File: src/rtl/io_sequencer_pkg.sv
// Shared I/O constants for the switch-read sequencer: FSM encodings,
// the default debounce length and a small zero-extension helper.
package io_sequencer_pkg;

    localparam int DEBOUNCE_CYCLES_DEFAULT = 500000;   // 10 ms at 50 MHz

    localparam int STATE_W = 2;
    typedef logic [STATE_W-1:0] seq_state_t;

    localparam logic [1:0] ST_IDLE         = 2'd0;
    localparam logic [1:0] ST_WAIT_PRESS   = 2'd1;
    localparam logic [1:0] ST_WAIT_RELEASE = 2'd2;
    localparam logic [1:0] ST_DONE         = 2'd3;

    function automatic logic [31:0] zext16(input logic [15:0] v);
        return {16'b0, v};
    endfunction

endpackage

File: src/rtl/key_debouncer.sv
// Push-button conditioner: 2-flop synchronizer plus a consecutive-sample
// debounce counter; emits one-cycle press/release pulses and the clean level.
module key_debouncer
    import io_sequencer_pkg::*;
#(
    parameter int DEBOUNCE_CYCLES = DEBOUNCE_CYCLES_DEFAULT
) (
    input  logic clk,
    input  logic reset,
    input  logic key_n,
    output logic press_pulse,
    output logic release_pulse,
    output logic level
);

    localparam int CNT_W = $clog2(DEBOUNCE_CYCLES + 1);
    localparam logic [CNT_W-1:0] CNT_LAST = CNT_W'(DEBOUNCE_CYCLES - 1);
    localparam logic [CNT_W-1:0] CNT_ONE  = CNT_W'(1);

    logic [1:0]       sync_reg;
    logic             level_reg;
    logic [CNT_W-1:0] cnt_reg;
    logic             press_reg;
    logic             release_reg;

    // The count only runs while the synchronized sample differs from the
    // accepted level; any sample back at the old level clears it.
    always_ff @(posedge clk or negedge reset) begin
        if (!reset) begin
            sync_reg    <= 2'b11;
            level_reg   <= 1'b1;
            cnt_reg     <= '0;
            press_reg   <= 1'b0;
            release_reg <= 1'b0;
        end else begin
            sync_reg    <= {sync_reg[0], key_n};
            press_reg   <= 1'b0;
            release_reg <= 1'b0;
            if (sync_reg[1] == level_reg) begin
                cnt_reg <= '0;
            end else if (cnt_reg == CNT_LAST) begin
                cnt_reg     <= '0;
                level_reg   <= sync_reg[1];
                press_reg   <= ~sync_reg[1];
                release_reg <= sync_reg[1];
            end else begin
                cnt_reg <= cnt_reg + CNT_ONE;
            end
        end
    end

    assign press_pulse   = press_reg;
    assign release_pulse = release_reg;
    assign level         = level_reg;

endmodule

File: src/rtl/io_sequencer.sv
// CPU I/O sequencer: display register write path plus a stall-driven
// switch read that waits for a debounced key press/release handshake.
module io_sequencer
    import io_sequencer_pkg::*;
#(
    parameter int DEBOUNCE_CYCLES = DEBOUNCE_CYCLES_DEFAULT
) (
    input  logic        clk,
    input  logic        reset,
    input  logic        RegToDisp,
    input  logic        SwToReg,
    input  logic [31:0] dado,
    input  logic [15:0] switches,
    input  logic        key_n,
    output logic        stall,
    output logic [31:0] dado_sw32,
    output logic [31:0] stdout,
    output logic        busy
);

    seq_state_t  state_reg, state_next;
    logic [31:0] stdout_reg;
    logic [31:0] dado_sw32_reg;
    logic [15:0] sw_meta_reg, sw_sync_reg;
    logic        capture;
    logic        press_pulse, release_pulse, key_level;
    logic        press_ok, release_ok;

    generate
        for (genvar gi = 0; gi < 16; gi++) begin : g_sw_sync
            always_ff @(posedge clk or negedge reset) begin
                if (!reset) begin
                    sw_meta_reg[gi] <= 1'b0;
                    sw_sync_reg[gi] <= 1'b0;
                end else begin
                    sw_meta_reg[gi] <= switches[gi];
                    sw_sync_reg[gi] <= sw_meta_reg[gi];
                end
            end
        end
    endgenerate

    key_debouncer #(
        .DEBOUNCE_CYCLES(DEBOUNCE_CYCLES)
    ) u_key (
        .clk          (clk),
        .reset        (reset),
        .key_n        (key_n),
        .press_pulse  (press_pulse),
        .release_pulse(release_pulse),
        .level        (key_level)
    );

    // Pulses are cross-checked against the settled level of key_n (active-low).
    assign press_ok   = press_pulse & ~key_level;
    assign release_ok = release_pulse & key_level;

    always_comb begin
        state_next = state_reg;
        capture    = 1'b0;
        case (state_reg)
            ST_IDLE: begin
                if (SwToReg) state_next = ST_WAIT_PRESS;
            end
            ST_WAIT_PRESS: begin
                if (!SwToReg) begin
                    state_next = ST_IDLE;
                end else if (press_ok) begin
                    state_next = ST_WAIT_RELEASE;
                    capture    = 1'b1;
                end
            end
            ST_WAIT_RELEASE: begin
                if (release_ok) state_next = ST_DONE;
            end
            ST_DONE: state_next = ST_IDLE;
            default: state_next = ST_IDLE;
        endcase
    end

    always_ff @(posedge clk or negedge reset) begin
        if (!reset) begin
            state_reg     <= ST_IDLE;
            stdout_reg    <= '0;
            dado_sw32_reg <= '0;
        end else begin
            state_reg <= state_next;
            if (RegToDisp) stdout_reg <= dado;
            if (capture) dado_sw32_reg <= zext16(sw_sync_reg);
        end
    end

    // Reset gates stall so a held SwToReg cannot freeze the CPU during reset.
    assign stall     = reset & SwToReg & (state_reg != ST_DONE);
    assign busy      = (state_reg != ST_IDLE);
    assign stdout    = stdout_reg;
    assign dado_sw32 = dado_sw32_reg;

endmodule

File: config.mk
export PLATFORM = ihp-sg13g2
export DESIGN_NAME = io_sequencer
export DESIGN_NICKNAME = d
export VERILOG_FILES = /design/src/rtl/io_sequencer_pkg.sv /design/src/rtl/key_debouncer.sv /design/src/rtl/io_sequencer.sv
export SDC_FILE = /design/constraint.sdc
export NUM_CORES = 1
export LEC_CHECK = 0
export BUFFER_PORTS_ARGS = -buffer_cell sg13g2_buf_4
export CAP_MARGIN = 20
export CORE_ASPECT_RATIO = 0.75
export CORE_UTILIZATION = 55
export CTS_CLUSTER_DIAMETER = 50
export DETAILED_ROUTE_END_ITERATION = 7
export GPL_TIMING_DRIVEN = 0
export PLACE_DENSITY = 0.9
export SYNTH_ARGS = -nofsm -noshare
export SYNTH_HDL_FRONTEND = slang
export SYNTH_SLANG_ARGS = --single-unit
File: constraint.sdc
create_clock -name clk -period 2.7 [get_ports clk]
set_clock_uncertainty 0.15 [all_clocks]
set_input_delay 0.405 -clock clk [delete_from_list [all_inputs] [get_ports clk]]
set_output_delay 0.405 -clock clk [all_outputs]
set_load 0.02 [all_outputs]
==> results.sh, run 1 <==
export IMPL_max_slew_worst_pin_slew_ns=0.284
export IMPL_leakagePower_nw=267
export IMPL_grt_util_all_layers=0.0801
export IMPL_critPathCapture="stall"
export IMPL_cts_inserted_buffers=17
export IMPL_per_instance_average_area_after_synthesis_sq_um=26.4
export IMPL_violations="max-fanout violations"
export IMPL_globalRoute_totalOverflow=0
export IMPL_critical_path_startpoint="reset"
export IMPL_finalCoreUtilization=0.776
export IMPL_worst_path_clk_slew_ns=0.03
export IMPL_floorplan_io_pins=119
export IMPL_area_enclosed_by_the_die_boundary_sq_mm=0.0225
export IMPL_final_max_slew_violation_count=0
export IMPL_first_global_vias=2795
export IMPL_metal3RoutedLength_microns=5640
export IMPL_setup_reg_to_reg_worst_slack_ns=1.19
export IMPL_grt_setup_unrepaired="false"
export IMPL_power_total_w=0.00324
export IMPL_first_pass_grt_wire_length_microns=19800
export IMPL_drtIter0Drc=162
export IMPL_synth_seq_cells=106
export IMPL_crit_chain="buf_4 > buf_1 > buf_1 > buf_1 > nand2_1 > a21oi_1 > buf_4"
export IMPL_syn_cell_area_sq_mm=0.00723
export IMPL_tritoncts_num_sinks=106
export IMPL_detailedPlacementHpwl_microns=9890
export IMPL_critical_path_reg2reg_endpoint="u_key.cnt_reg[17]$_DFF_PN0_"
export IMPL_worstSkewPairLatency_ns=0.33
export IMPL_clk_root_buffer_cell="sg13g2_buf_4"
export IMPL_avgViaCountPerCell=5.38
export IMPL_r2r_start="u_key.cnt_reg[0]$_DFF_PN0_"
export IMPL_hold_start="key_n"
export IMPL_layout_drive_gt1_share=0.273
export IMPL_remaining_drc_errors=0
export IMPL_cp_start_kind="input port"
export IMPL_cts_repair_resized=0
export IMPL_die_width_microns=167
export IMPL_setup_worst_path_end_class="primary output"
export IMPL_syn2layout_area_growth_pct=33.9
export IMPL_chipHeight_microns=134
export IMPL_cts_max_level=4
export IMPL_final_antenna_net_count=0
export IMPL_max_cap_violations=0
export IMPL_ir_drop_v=0.00363
export IMPL_critPathSlowestCell="sg13g2_buf_1"
export IMPL_synth_seq_area_share=0.719
export IMPL_post_route_cell_area_sq_mm=0.00968
export IMPL_worst_r2r_path_depth=6
export IMPL_cpMostUsedCell="sg13g2_buf_1"
export IMPL_post_drt_wl_per_cell_microns=28.1
export IMPL_wp_data_arrival_ns=1.35
export IMPL_final_min_period_over_clock_period=0.707
export IMPL_netlist_instances=274
export IMPL_detail_route_wirelength_metal2_microns=7050
export IMPL_number_of_max_fanout_violations_in_the_final_report=1
export IMPL_max_slew_margin_rel=0.887
export IMPL_worstPathRequired_ns=2.14
export IMPL_final_net_count=504
export IMPL_maximum_number_of_pins_on_one_net_before_global_route_repair=17
export IMPL_worst_hold_class="in2reg"
export IMPL_layout_commonest_cell="sg13g2_dfrbpq_1"
export IMPL_highest_signal_layer="Metal4"
export IMPL_effective_utilization_at_floorplan=0.579
export IMPL_vias_post_dr=2446
export IMPL_grt_antenna_before_repair=0
export IMPL_finalWeightedCongestion=0.596
export IMPL_setup_total_negative_slack_ns=0
export IMPL_clockBufferDepth=2
export IMPL_power_density_mw_per_mm2=335
export IMPL_final_critical_path_required_period_ns=1.91
export IMPL_largest_register_ff_count=32
export IMPL_taps=0
export IMPL_ys_warnings_count=1
export IMPL_clock_fmax_mhz=524
export IMPL_cpPeakStageDelay_ns=0.24
export IMPL_final_setup_viol_count=0
export IMPL_n_fill_cell=424
export IMPL_worst_path_max_fanout=8
export IMPL_numPortBuffers=101
export IMPL_crit_type="in2out"
export IMPL_coreArea_sq_mm=0.0125
export IMPL_netlist_cell_type_count=25
export IMPL_hold_violations=0
export IMPL_antennaDiodeCount=0
export IMPL_most_frequent_cells_in_the_layout="sg13g2_dfrbpq_1 (106), sg13g2_buf_4 (102), sg13g2_mux2_1 (52)"
export IMPL_drt_first_pass_iters=4
export IMPL_row_count=25
export IMPL_tritoncts="done"
export IMPL_dr_wl_metal4_microns=97
export IMPL_post_place_cell_area_sq_mm=0.00899
export IMPL_finalWirelength_microns=12800
export IMPL_run_status="finished, violations left"
==> critical path: cells and delay by family <==
kind / cells / cell delay, ns
compound gates: 1 / 0.10
buf+inv: 5 / 0.75
simple gates: 1 / 0.10
==> how the worst min path moves through the flow <==
stage / to / slack [ns] / cells past startpoint
final: u_key.sync_reg[0]$_DFF_PN1_ / 0.04 / 2
after CTS: u_key.sync_reg[0]$_DFF_PN1_ / 0.03 / 2
after global routing: u_key.sync_reg[0]$_DFF_PN1_ / 0.02 / 2
after detailed placement: sw_sync_reg[14]$_DFF_PN0_ / 0.03 / 0
after floorplan: sw_sync_reg[0]$_DFF_PN0_ / 0.03 / 0
after global placement: sw_sync_reg[12]$_DFF_PN0_ / 0.03 / 0
==> through the flow <==
| step | hold slack, ns | std cells | setup slack (ns) |
|---|---|---|---|
| global placement | 0.0344 | 390 | 0.828 |
| global route | 0.0176 | 455 | 0.669 |
| finish | 0.0418 | 455 | 0.791 |
| CTS | 0.0291 | 455 | 0.734 |
| floorplan | 0.0336 | 289 | 1.28 |
| detailed placement | 0.0342 | 416 | 0.744 |
==> layer usage <==
layer / vias up / track usage
Metal5: - / 0
Metal3: 14 / 0.126
Metal2: 1078 / 0.204
Metal4: 0 / 0.00125
Metal1: 1354 / -
==> layout make-up <==
class | count | area, sq um | share of cell area
clock buffer | 17 | 392 | 0.0405
clock inverter | 6 | 32.7 | 0.00338
buffer | 26 | 192 | 0.0199
inverter | 7 | 38.1 | 0.00394
tie | 16 | 116 | 0.0120
timing repair buffer | 143 | 1920 | 0.198
multi-input combinational | 134 | 1800 | 0.186
sequential | 106 | 5190 | 0.537
==> power breakdown <==
group          total [W]  switching [W]  internal, W
combinational   0.000233       0.000102     0.000131
sequential       0.00220      0.0000247      0.00217
clock           0.000808       0.000354     0.000454
total            0.00324       0.000481      0.00276
==> logic make-up after synthesis <==
kind of cell,synth area share
simple gates,0.0829
other cells,0.00100
xor+xnor,0.0301
buf+inv,0.0319
compound gates,0.00502
mux,0.131
flops,0.719
==> synth_stat cells <==
master | count | area (sq um)
sg13g2_a21oi_1 | 3 | 27.2
sg13g2_and2_1 | 3 | 27.2
sg13g2_and3_1 | 1 | 12.7
sg13g2_and4_1 | 1 | 14.5
sg13g2_and4_2 | 1 | 16.3
sg13g2_buf_1 | 24 | 174
sg13g2_buf_2 | 2 | 18.1
sg13g2_dfrbpq_1 | 106 | 5190
sg13g2_inv_1 | 7 | 38.1
sg13g2_mux2_1 | 52 | 943
sg13g2_nand2_1 | 7 | 50.8
sg13g2_nand2_2 | 1 | 10.9
sg13g2_nand3_1 | 4 | 36.3
sg13g2_nand4_1 | 5 | 54.4
sg13g2_nor2_1 | 16 | 116
sg13g2_nor2b_1 | 5 | 45.4
sg13g2_nor3_1 | 8 | 72.6
sg13g2_nor4_1 | 6 | 65.3
sg13g2_nor4_2 | 2 | 43.5
sg13g2_o21ai_1 | 1 | 9.07
sg13g2_or2_1 | 2 | 18.1
sg13g2_or4_1 | 1 | 14.5
sg13g2_tielo | 1 | 7.26
sg13g2_xnor2_1 | 11 | 160
sg13g2_xor2_1 | 4 | 58.1
==> timing repair <==
item | 4_1_cts | 5_1_grt
setup buffers | 0 | 0
endpoints found under the hold margin | 16 | 0
hold buffers | 16 | 0
No activity file was read; power rests on OpenSTA's default activity.
==> run 2, diff against run 1 <==
CORE_UTILIZATION = 47   (was 55)
PLACE_DENSITY = 0.82   (was 0.9)
clock period = 1.7 ns   (was 2.7 ns; I/O delays follow)
==> run 2 against run 1 <==
The flow still finishes with violations (max-fanout violations). First-iteration DRC count fell by 27%. Sequential power rose by 59%. Routed wire length rose by 8.9%. Power rose by 86%. Final area rose by 8.9%. Critical path depth did not move. Critical endpoint unchanged.
==> results.sh, run 2 (synthesis gave the netlist of run 1 again) <==
export IMPL_worst_path_max_fanout=8
export IMPL_globalRoute_totalOverflow=0
export IMPL_maximum_number_of_pins_on_one_net_before_global_route_repair=17
export IMPL_final_critical_path_required_period_ns=1.53
export IMPL_ir_drop_v=0.00633
export IMPL_final_min_period_over_clock_period=0.898
export IMPL_first_global_vias=2916
export IMPL_post_cts_setup_buffers=0
export IMPL_antennaDiodeCount=0
export IMPL_worstSkewPairLatency_ns=0.29
export IMPL_most_frequent_cells_in_the_layout="sg13g2_dfrbpq_1 (106), sg13g2_buf_4 (101), sg13g2_mux2_1 (52)"
export IMPL_largest_register_ff_count=32
export IMPL_drt_first_pass_iters=4
export IMPL_finalWirelength_microns=13900
export IMPL_first_pass_grt_wire_length_microns=21300
export IMPL_final_setup_viol_count=0
export IMPL_final_antenna_net_count=0
export IMPL_hold_violations=0
export IMPL_detailedPlacementHpwl_microns=9820
export IMPL_coreArea_sq_mm=0.0151
export IMPL_power_total_w=0.00603
export IMPL_post_drt_wl_per_cell_microns=28.6
export IMPL_critPathSlowestCell="sg13g2_buf_1"
export IMPL_tritoncts_num_sinks=106
export IMPL_area_enclosed_by_the_die_boundary_sq_mm=0.0254
export IMPL_clk_root_buffer_cell="sg13g2_buf_8"
export IMPL_clockBufferDepth=2
export IMPL_finalCoreUtilization=0.699
export IMPL_number_of_max_fanout_violations_in_the_final_report=1
export IMPL_taps=0
export IMPL_grt_setup_unrepaired="false"
export IMPL_cts_max_level=4
export IMPL_tritoncts="done"
export IMPL_layout_drive_gt1_share=0.257
export IMPL_drtIter0Drc=118
export IMPL_max_slew_worst_pin_slew_ns=0.306
export IMPL_cp_start_kind="input port"
export IMPL_avgViaCountPerCell=5.45
export IMPL_row_count=28
export IMPL_wp_data_arrival_ns=1.12
export IMPL_detail_route_wirelength_metal2_microns=8040
export IMPL_n_fill_cell=606
export IMPL_grt_antenna_before_repair=0
export IMPL_final_max_slew_violation_count=0
export IMPL_chipHeight_microns=142
export IMPL_crit_chain="buf_4 > buf_1 > buf_1 > buf_2 > nand2_1 > a21oi_1 > buf_4"
export IMPL_fin_hold_ws_ns=0.0122
export IMPL_violations="max-fanout violations"
export IMPL_final_net_count=535
export IMPL_worst_path_clk_slew_ns=0.03
export IMPL_finalWeightedCongestion=0.564
export IMPL_power_density_mw_per_mm2=572
export IMPL_grt_util_all_layers=0.0765
export IMPL_metal3RoutedLength_microns=5720
export IMPL_max_slew_margin_rel=0.878
export IMPL_run_status="finished, violations left"
export IMPL_max_cap_violations=0
export IMPL_remaining_drc_errors=0
export IMPL_dr_wl_metal4_microns=154
export IMPL_highest_signal_layer="Metal4"
export IMPL_worstPathRequired_ns=1.29
export IMPL_number_of_instances_in_the_placed_design=416
export IMPL_crit_type="in2out"
export IMPL_finish_cell_count_without_fillers=486
export IMPL_clock_fmax_mhz=655
export IMPL_cts_inserted_buffers=17
export IMPL_layout_commonest_cell="sg13g2_dfrbpq_1"
export IMPL_vias_post_dr=2648
export IMPL_numPortBuffers=101
export IMPL_worst_hold_class="in2reg"
export IMPL_syn2layout_area_growth_pct=45.9
export IMPL_die_width_microns=178
export IMPL_leakagePower_nw=391
export IMPL_setup_total_negative_slack_ns=0
export IMPL_setup_worst_path_end_class="primary output"
export IMPL_cpPeakStageDelay_ns=0.20
export IMPL_floorplan_io_pins=119
export IMPL_effective_utilization_at_floorplan=0.479
-- run 2: changes by cell type in the layout (fill, tap and decap cells not counted) --
cell / previous run / this run
sg13g2_buf_1: 50 / 49
sg13g2_buf_16: 0 / 16
sg13g2_buf_2: 2 / 3
sg13g2_buf_4: 102 / 101
sg13g2_buf_8: 16 / 1
sg13g2_dlygate4sd3_1: 16 / 47
-- run 2: final timing paths --
path | from | endpoint | slack [ns] | cells past startpoint
setup / recovery | reset | stall | 0.17 | 7
hold / removal | dado[10] | stdout[10]$_DFFE_PN0P_ | 0.01 | 2
setup reg to reg | state_reg[1]$_DFFE_PN0P_ | dado_sw32[14]$_DFFE_PN0P_ | 0.18 | 6
hold reg to reg | sw_meta_reg[7]$_DFF_PN0_ | sw_sync_reg[7]$_DFF_PN0_ | 0.04 | 0
max in group asynchronous | reset | stdout[11]$_DFFE_PN0P_ | 0.57 | 5
min in group asynchronous | reset | u_key.cnt_reg[14]$_DFF_PN0_ | 0.14 | 2
-- run 2: cell type report --
cell class,instances,area (sq um),share of cell area
inverter,7,38.1,0.00361
sequential,106,5190,0.493
tie,16,116,0.0110
clock buffer,17,749,0.0711
clock inverter,6,32.7,0.00310
buffer,26,192,0.0182
multi-input combinational,134,1800,0.170
timing repair buffer,174,2420,0.230
-- run 2: timing repair --
action | 4_1_cts | 5_1_grt
hold endpoints to repair | 41 | 6
setup endpoints to repair | 0 | 1
gates resized for setup | 0 | 1
hold buffers | 41 | 6
-- run 2: critical path: cells and delay by family --
family                 cells  cell delay, ns
buffers and inverters      5            0.71
AO/OA/AOI/OAI              1            0.08
AND/OR/NAND/NOR            1            0.08
-- run 2: power by group --
group / switching, W / internal (W)
Sequential: 0.0000414 / 0.00346
Clock: 0.000694 / 0.00142
Combinational: 0.000176 / 0.000247
Total: 0.000912 / 0.00512
-- run 2: metrics by stage --
step / worst slack [ns] / instance area [sq um]
floorplan: 0.417 / 7340
global placement: 0.0828 / 8800
detailed placement: 0.0333 / 8990
CTS: 0.0619 / 10400
global route: 0.0510 / 10500
finish: 0.174 / 10500
-- run 2: metal layers --
layer   up-vias  GRT usage
Metal4        0          0
Metal3       33      0.114
Metal1     1409          -
Metal5        -          0
Metal2     1206      0.202
==> run 3, diff against run 2 <==
CORE_UTILIZATION = 55   (was 47)
PLACE_DENSITY = 0.9   (was 0.82)
clock period = 1.9 ns   (was 1.7 ns; I/O delays follow)
==> run 3 against run 2 <==
The flow still finishes with violations (max-fanout violations). Setup slack better by 0.026 ns. Largest power group unchanged. Non-clock buffer count is 2 higher. Critical endpoint unchanged. Critical path depth stayed put. Power is 22% lower. Critical path type unchanged. Final cell count is 0.41% higher. Global-route usage is 1.7 points higher. Combinational power is 8.7% lower. First-iteration DRC count is 27% higher. Sequential power is 11% lower. Die area is 11% lower.
==> results.sh, run 3 (synthesis gave the netlist of run 1 again) <==
export IMPL_post_place_cell_area_sq_mm=0.00899
export IMPL_maximum_number_of_pins_on_one_net_before_global_route_repair=17
export IMPL_groute_layer_metal4_usage=0.00481
export IMPL_crit_chain="buf_4 > buf_1 > buf_1 > buf_1 > nand2_1 > a21oi_1 > buf_4"
export IMPL_hold_violations=0
export IMPL_grt_util_all_layers=0.0935
export IMPL_worst_hold_class="reg2reg"
export IMPL_tritoncts="done"
export IMPL_ir_drop_v=0.00519
export IMPL_layout_drive_gt1_share=0.254
export IMPL_final_net_count=537
export IMPL_power_density_mw_per_mm2=458
export IMPL_cts_repair_resized=0
export IMPL_syn2layout_area_growth_pct=41.4
export IMPL_clockBufferDepth=2
export IMPL_clk_root_buffer_cell="sg13g2_buf_4"
export IMPL_finalWeightedCongestion=0.596
export IMPL_final_min_period_over_clock_period=0.895
export IMPL_worstSkewPairLatency_ns=0.33
export IMPL_setup_worst_path_end_class="primary output"
export IMPL_crit_type="in2out"
export IMPL_cts_inserted_buffers=17
export IMPL_final_critical_path_required_period_ns=1.70
export IMPL_floorplan_io_pins=119
export IMPL_max_slew_worst_pin_slew_ns=0.283
export IMPL_chipHeight_microns=134
export IMPL_grt_antenna_before_repair=0
export IMPL_n_fill_cell=377
export IMPL_coreArea_sq_mm=0.0125
export IMPL_drt_first_pass_iters=4
export IMPL_grt_metal2_usage=0.253
export IMPL_vias_post_dr=2749
export IMPL_effective_utilization_at_floorplan=0.579
export IMPL_antennaDiodeCount=0
export IMPL_worstPathRequired_ns=1.46
export IMPL_final_setup_viol_count=0
export IMPL_avgViaCountPerCell=5.63
export IMPL_remaining_drc_errors=0
export IMPL_setup_total_negative_slack_ns=0
export IMPL_drtIter0Drc=150
export IMPL_wp_data_arrival_ns=1.27
export IMPL_max_slew_margin_rel=0.887
export IMPL_most_frequent_cells_in_the_layout="sg13g2_dfrbpq_1 (106), sg13g2_buf_4 (102), sg13g2_mux2_1 (52)"
export IMPL_die_width_microns=167
export IMPL_run_status="finished, violations left"
export IMPL_post_route_cell_area_sq_mm=0.0102
export IMPL_highest_utilization_routing_layer_at_the_global_route_stage="Metal2"
export IMPL_cpMostUsedCell="sg13g2_buf_1"
export IMPL_taps=0
export IMPL_final_max_slew_violation_count=0
export IMPL_leakagePower_nw=247
export IMPL_final_antenna_net_count=0
export IMPL_largest_register_ff_count=32
export IMPL_detailedPlacementHpwl_microns=9890
export IMPL_critPathSlowestCell="sg13g2_buf_1"
export IMPL_post_drt_wl_per_cell_microns=30.7
export IMPL_violations="max-fanout violations"
export IMPL_clock_fmax_mhz=588
export IMPL_setup_reg_to_reg_worst_slack_ns=0.37
export IMPL_tritoncts_num_sinks=106
export IMPL_grt_setup_unrepaired="false"
export IMPL_worst_path_max_fanout=8
export IMPL_cpPeakStageDelay_ns=0.24
export IMPL_globalRoute_totalOverflow=0
export IMPL_max_cap_violations=0
export IMPL_finalWirelength_microns=15000
export IMPL_row_count=25
export IMPL_area_enclosed_by_the_die_boundary_sq_mm=0.0225
export IMPL_worst_r2r_path_depth=6
export IMPL_grtUsagemetal3=0.134
export IMPL_number_of_max_fanout_violations_in_the_final_report=1
export IMPL_worst_path_clk_slew_ns=0.04
export IMPL_r2r_start="u_key.cnt_reg[0]$_DFF_PN0_"
export IMPL_cts_max_level=4
export IMPL_layout_commonest_cell="sg13g2_dfrbpq_1"
export IMPL_cp_start_kind="input port"
export IMPL_first_global_vias=3003
export IMPL_critical_path_startpoint="reset"
export IMPL_critPathCapture="stall"
export IMPL_critical_path_reg2reg_endpoint="u_key.cnt_reg[17]$_DFF_PN0_"
export IMPL_post_cts_setup_buffers=0
export IMPL_first_pass_grt_wire_length_microns=22800
export IMPL_numPortBuffers=101
==> run 3: cell type report <==
cell class,count,area (sq um),share of cell area
Clock buffer,17,392,0.0384
Sequential cell,106,5190,0.508
Inverter,7,38.1,0.00373
Buffer,26,192,0.0188
Timing Repair Buffer,176,2450,0.240
Tie cell,16,116,0.0114
Multi-Input combinational cell,134,1800,0.176
Clock inverter,6,32.7,0.00320
==> run 3: worst min-delay path by stage <==
| stage | start | end | slack, ns | cells after the start |
|---|---|---|---|---|
| after detailed placement | sw_meta_reg[14]$_DFF_PN0_ | sw_sync_reg[14]$_DFF_PN0_ | 0.03 | 0 |
| final | sw_meta_reg[8]$_DFF_PN0_ | sw_sync_reg[8]$_DFF_PN0_ | 0.04 | 0 |
| after global routing | SwToReg | state_reg[0]$_DFFE_PN0P_ | 0.04 | 4 |
| after floorplan | sw_meta_reg[0]$_DFF_PN0_ | sw_sync_reg[0]$_DFF_PN0_ | 0.03 | 0 |
| after CTS | sw_meta_reg[5]$_DFF_PN0_ | sw_sync_reg[5]$_DFF_PN0_ | 0.04 | 0 |
| after global placement | sw_meta_reg[12]$_DFF_PN0_ | sw_sync_reg[12]$_DFF_PN0_ | 0.03 | 0 |
==> run 3: metal layers <==
| metal | routed length [microns] | vias to the layer above |
|---|---|---|
| Metal5 | 0 | - |
| Metal4 | 391 | 0 |
| Metal3 | 6070 | 49 |
| Metal2 | 8530 | 1274 |
| Metal1 | - | 1426 |
==> run 3: where the power goes <==
part / switching [W] / internal, W
clock: 0.000519 / 0.000645
combinational: 0.000164 / 0.000223
sequential: 0.0000412 / 0.00309
total: 0.000724 / 0.00396
==> run 3: what timing repair did <==
item                                   in CTS  in global routing
setup endpoints to repair                   0                  0
endpoints found under the hold margin      49                  0
hold buffers                               49                  0
==> run 3: per-stage QoR <==
step	cells	total power (W)	utilization	worst slack (ns)	hold slack (ns)
floorplan	289	0.00326	-	0.602	0.0336
global placement	390	0.00344	0.706	0.268	0.0344
detailed placement	416	0.00346	0.721	0.184	0.0342
CTS	488	0.00467	0.819	0.174	0.0405
global route	488	0.00481	0.819	0.0986	0.0425
finish	488	0.00468	0.819	0.200	0.0424
==> run 3: critical path: cells and delay by family <==
kind,cells,cell delay (ns)
and+or+nand+nor,1,0.10
buffers and inverters,5,0.77
AOI/OAI and AO/OA,1,0.10
